--- config.mk ---
export PLATFORM = asap7
export DESIGN_NAME = fir_l2_serializer
export DESIGN_NICKNAME = d
export VERILOG_FILES = /design/src/rtl/fir_l2_serializer.sv
export SDC_FILE = /design/constraint.sdc
export NUM_CORES = 1
export LEC_CHECK = 0
export ABC_CLOCK_PERIOD_IN_PS = 375
export BUFFER_PORTS_ARGS = -buffer_cell BUFx2_ASAP7_75t_R
export CAP_MARGIN = 30
export CORE_ASPECT_RATIO = 0.7
export CORE_MARGIN = 2
export CORE_UTILIZATION = 50
export CORNER = TC
export CTS_CLUSTER_DIAMETER = 15
export DETAILED_ROUTE_END_ITERATION = 6
export PLACE_DENSITY = 0.72
export SLEW_MARGIN = 20
export SYNTH_ARGS = -nofsm -noshare
export SYNTH_HDL_FRONTEND = slang
export SYNTH_SLANG_ARGS = --single-unit
export TNS_END_PERCENT = 1
--- constraint.sdc ---
# times in ps, capacitances in fF
create_clock -name clk -period 375 [get_ports clk]
set_input_delay 18.75 -clock clk [delete_from_list [all_inputs] [get_ports clk]]
set_output_delay 18.75 -clock clk [all_outputs]
set_load 2 [all_outputs]
--- src/rtl/fir_l2_serializer.sv ---
// Serializes y(2k), y(2k+1) pairs from the L=2 parallel FIR into one sample per clock.
// A small pair FIFO absorbs bursts. The output stage emits the even sample, then the odd one.
module fir_l2_serializer #(
    parameter int DATA_WIDTH = 64,
    parameter int FIFO_DEPTH = 4
) (
    input  logic                          clk,
    input  logic                          reset,
    input  logic                          in_valid,
    output logic                          in_ready,
    input  logic [DATA_WIDTH-1:0]         in_y0,
    input  logic [DATA_WIDTH-1:0]         in_y1,
    output logic                          out_valid,
    input  logic                          out_ready,
    output logic [DATA_WIDTH-1:0]         data_out,
    output logic                          out_odd,
    output logic [$clog2(FIFO_DEPTH):0]   fifo_count
);
    localparam int PW = $clog2(FIFO_DEPTH);
    localparam int CW = PW + 1;
    localparam logic [CW-1:0] DEPTH_C = CW'(FIFO_DEPTH);

    localparam logic [1:0] S_IDLE = 2'd0;
    localparam logic [1:0] S_EVEN = 2'd1;
    localparam logic [1:0] S_ODD  = 2'd2;

    logic [1:0]              state;
    logic [2*DATA_WIDTH-1:0] mem [FIFO_DEPTH];
    logic [2*DATA_WIDTH-1:0] head;
    logic [PW-1:0]           wr_ptr;
    logic [PW-1:0]           rd_ptr;
    logic [DATA_WIDTH-1:0]   y1_hold;
    logic                    push;
    logic                    advance;
    logic                    pop;
    logic [CW-1:0]           count_nxt;

    // The output stage only pulls from the registered count, so a pair pushed
    // at this edge cannot be popped until the next one.
    assign push      = in_valid && in_ready;
    assign advance   = (state == S_IDLE) || ((state == S_ODD) && out_ready);
    assign pop       = advance && (fifo_count != '0);
    assign count_nxt = fifo_count + CW'(push) - CW'(pop);
    assign head      = mem[rd_ptr];

    always_ff @(posedge clk) begin
        if (push)
            mem[wr_ptr] <= {in_y1, in_y0};
    end

    always_ff @(posedge clk or posedge reset) begin
        if (reset) begin
            wr_ptr     <= '0;
            rd_ptr     <= '0;
            fifo_count <= '0;
            in_ready   <= 1'b0;
        end else begin
            if (push)
                wr_ptr <= wr_ptr + PW'(1);
            if (pop)
                rd_ptr <= rd_ptr + PW'(1);
            fifo_count <= count_nxt;
            in_ready   <= (count_nxt < DEPTH_C);
        end
    end

    // A pop loads y0 straight to the output and parks y1 for the next beat.
    always_ff @(posedge clk or posedge reset) begin
        if (reset) begin
            state     <= S_IDLE;
            out_valid <= 1'b0;
            out_odd   <= 1'b0;
            data_out  <= '0;
            y1_hold   <= '0;
        end else if (pop) begin
            state     <= S_EVEN;
            out_valid <= 1'b1;
            out_odd   <= 1'b0;
            data_out  <= head[DATA_WIDTH-1:0];
            y1_hold   <= head[2*DATA_WIDTH-1:DATA_WIDTH];
        end else if ((state == S_EVEN) && out_ready) begin
            state    <= S_ODD;
            out_odd  <= 1'b1;
            data_out <= y1_hold;
        end else if ((state == S_ODD) && out_ready) begin
            state     <= S_IDLE;
            out_valid <= 1'b0;
            out_odd   <= 1'b0;
        end else if ((state != S_IDLE) && (state != S_EVEN) && (state != S_ODD)) begin
            state     <= S_IDLE;
            out_valid <= 1'b0;
            out_odd   <= 1'b0;
        end
    end

endmodule

==> metrics.txt <==
slowest stage delay, CP=116 ps; CTS buffer count=34; share of layout cells above drive strength 1=33.8%; # diodes=0; clk_skew=9.92 ps; final setup margin=-52.1 ps; CP Launch Type=flop; height of the die=28.2 microns; Pre-antenna DRT Iters=4; Clock Latency Late Sink=95 ps; die width=38.6 microns; DR WL/cell=2.07 microns; Max Cap Viol=0; routability cong.=0.545; Fillers=4328; Pwr Total=11600 uW; Worst-path clk slew=22 ps; CP max FO=144; DR vias=29200; die area=0.00109 sq mm; cell chosen for the clock root=BUFx8; f_max=2340 MHz; reg2reg setup slack=-52 ps; DP Wirelength=5410 microns; worst vdd ir=8.74 mV; clk sink count=651; max-slew violations=40; WP data required=458 ps; nets=4147; Overflow after GRT=0; Final period util=114%; largest net degree at the start of global routing=145; hold slack final=3.42 ps; CTS resizes=0; CP Capture Type=flop; Tmin final=427 ps; P&R area growth vs syn=18.4%; final hold violations=0; Vias per Instance=6.85; row count=89; synth top area cells=DFFHQNx1 (36%), DFFASRHQNx1 (13%), AO21x1 (11%), NOR2x1 (11%), OA211x2 (8.9%); global-route wire length before repair=13800 microns; Seq cells post-synth=651; Yosys top cell area share=35.6%; status=finished with violations; Starting Density=50.5%; synthesized cell area=419 sq um; worst hold path class=in2reg; DRC=0; Final setup viols=23; Clock Tree Buf Depth=3; Ports=202; highest-delay cell along the critical path=OA211x2; Crit Path Category=reg2reg; post-route ant nets=0; fin area=496 sq um; largest area contributor in the netlist=DFFHQNx1; H-tree lvl count=2; vias in the first global route=26900; cell area power density=23400 mW/mm^2; setup tns final=-525 ps; Slew @ Worst Pin=360 ps; 1st-iter DRT viols=706; sequential area share after synthesis=48.2%; Arr. time, crit path=510 ps; Cells after DPL=3558; cells after synthesis=3173; fin cells=4263; P_leak=0.385 uW; WL final=8800 microns; distinct cell type count after synthesis=25; violated checks=max-slew violations, negative setup slack; Worst Path Buf+Inv=1; Placed Area=433 sq um; Top delay family on crit path=compound AO/OA/AOI/OAI gates; Slew HR=-12.5%; RSZ-0062 raised after global routing=false; Core Region=829 sq um; Buffers on Ports=201; crit-path most repeated cell=OA211x2; syn_area_per_cell=0.132 sq um; Critical Path, Cell by Cell=BUFx24, OA211x2, OR3x1, OA211x2; CTS tree=built; number of setup buffers added after CTS=0; Syn. warnings=1; GRT Total Usage=9.59%
## worst min-delay path, cell delays in order
cell and delay, ps:
BUFx2 15, BUFx2 18, BUFx2 18, BUFx2 22, AO21x1 22
## stage by stage
step | setup WS, ps | utilization (%)
after global placement | 38.6 | 52.2
after floorplan | 29.9 | -
after detailed placement | 40.1 | 52.2
after global routing | 17.6 | 59.8
final | -52.1 | 59.8
after CTS | 37.1 | 59.7
## layout make-up
class	instances	area, sq um	share of cell area, %
flip-flops and latches	651	202	40.7
multi-input cells	1888	176	35.6
repair buffers	902	71.8	14.5
inverters	398	17.5	3.53
clock buffers	54	14.6	2.94
well taps	223	6.50	1.31
tie cells	139	6.08	1.23
clock inverters	8	1.15	0.232
## cell usage in the layout (no fill, tap or decap), drive strengths merged
master     netlist  routed
OR3            129     129
AOI21            1       1
OR2              2       2
NAND3            1       1
DFFHQN         512     512
DFFASRHQN      139     139
AND3             3       3
INV            398     404
CKINVDC          0       2
OA211          321     321
XNOR2            8       8
NOR2           515     515
TIEHI            1     139
AND2             2       2
BUF            235     956
AO21           516     516
FA               1       1
NAND2          320     320
OA21            64      64
AND4             4       4
AO22             1       1
## repair_timing
action,CTS,global route
endpoints found under the hold margin,568,0
hold buffers,641,0
setup endpoints to repair,0,9
## Yosys cell counts, drive strengths merged
library cell / instances
NAND2: 320
INV: 398
OA21: 64
DFFHQN: 512
AND3: 3
DFFASRHQN: 139
FA: 1
NAND3: 1
OR2: 2
TIEHI: 1
BUF: 235
AO22: 1
AOI21: 1
OR3: 129
NOR2: 515
AND2: 2
AND4: 4
AO21: 516
OA211: 321
XNOR2: 8
## routing by layer
| layer | global-route usage [%] | wire, microns | up-vias |
|---|---|---|---|
| M7 | 0 | 0 | - |
| M6 | 0 | 6 | 0 |
| M5 | 1.86 | 271 | 2 |
| M4 | 1.84 | 736 | 202 |
| M3 | 20.6 | 4430 | 1313 |
| M2 | 22.1 | 3360 | 15900 |
| M1 | - | - | 11800 |
## final timing paths
path	startpoint	end	cells after the start
min reg2reg	mem[2][91]$_DFFE_PP_	mem[2][91]$_DFFE_PP_	2
max	rd_ptr[1]$_DFFE_PP0P_	data_out[7]$_DFFE_PP0P_	4
max reg2reg	rd_ptr[1]$_DFFE_PP0P_	data_out[7]$_DFFE_PP0P_	4
max in group asynchronous	reset	y1_hold[4]$_DFFE_PP0P_	6
min	in_y0[11]	mem[2][11]$_DFFE_PP_	5
min in group asynchronous	reset	y1_hold[48]$_DFFE_PP0P_	6
## cells by family (layout without fill, tap and decap cells)
family / Yosys count / after routing / synth area share [%]
simple gates: 976 / 976 / 20.4
compound gates: 903 / 903 / 21.3
flops: 651 / 651 / 48.2
buf+inv: 633 / 1362 / 9.67
xor+xnor: 8 / 8 / 0.306
fa+ha+maj: 1 / 1 / 0.0487
other cells: 1 / 139 / 0.0104
## state kept, by name, indices dropped and copies added (netlist names)
name / cells
wr_ptr: 2
out_odd: 1
rd_ptr: 2
y1_hold: 64
in_ready: 1
state: 1
fifo_count: 3
data_out: 64
out_valid: 1
mem: 512
## power breakdown
part / total (uW) / internal [uW] / switching [uW]
Sequential: 4780 / 4000 / 775
Clock: 1550 / 826 / 723
Combinational: 5260 / 2930 / 2330
Total: 11600 / 7760 / 3830
(Power assumes the default switching activity.)
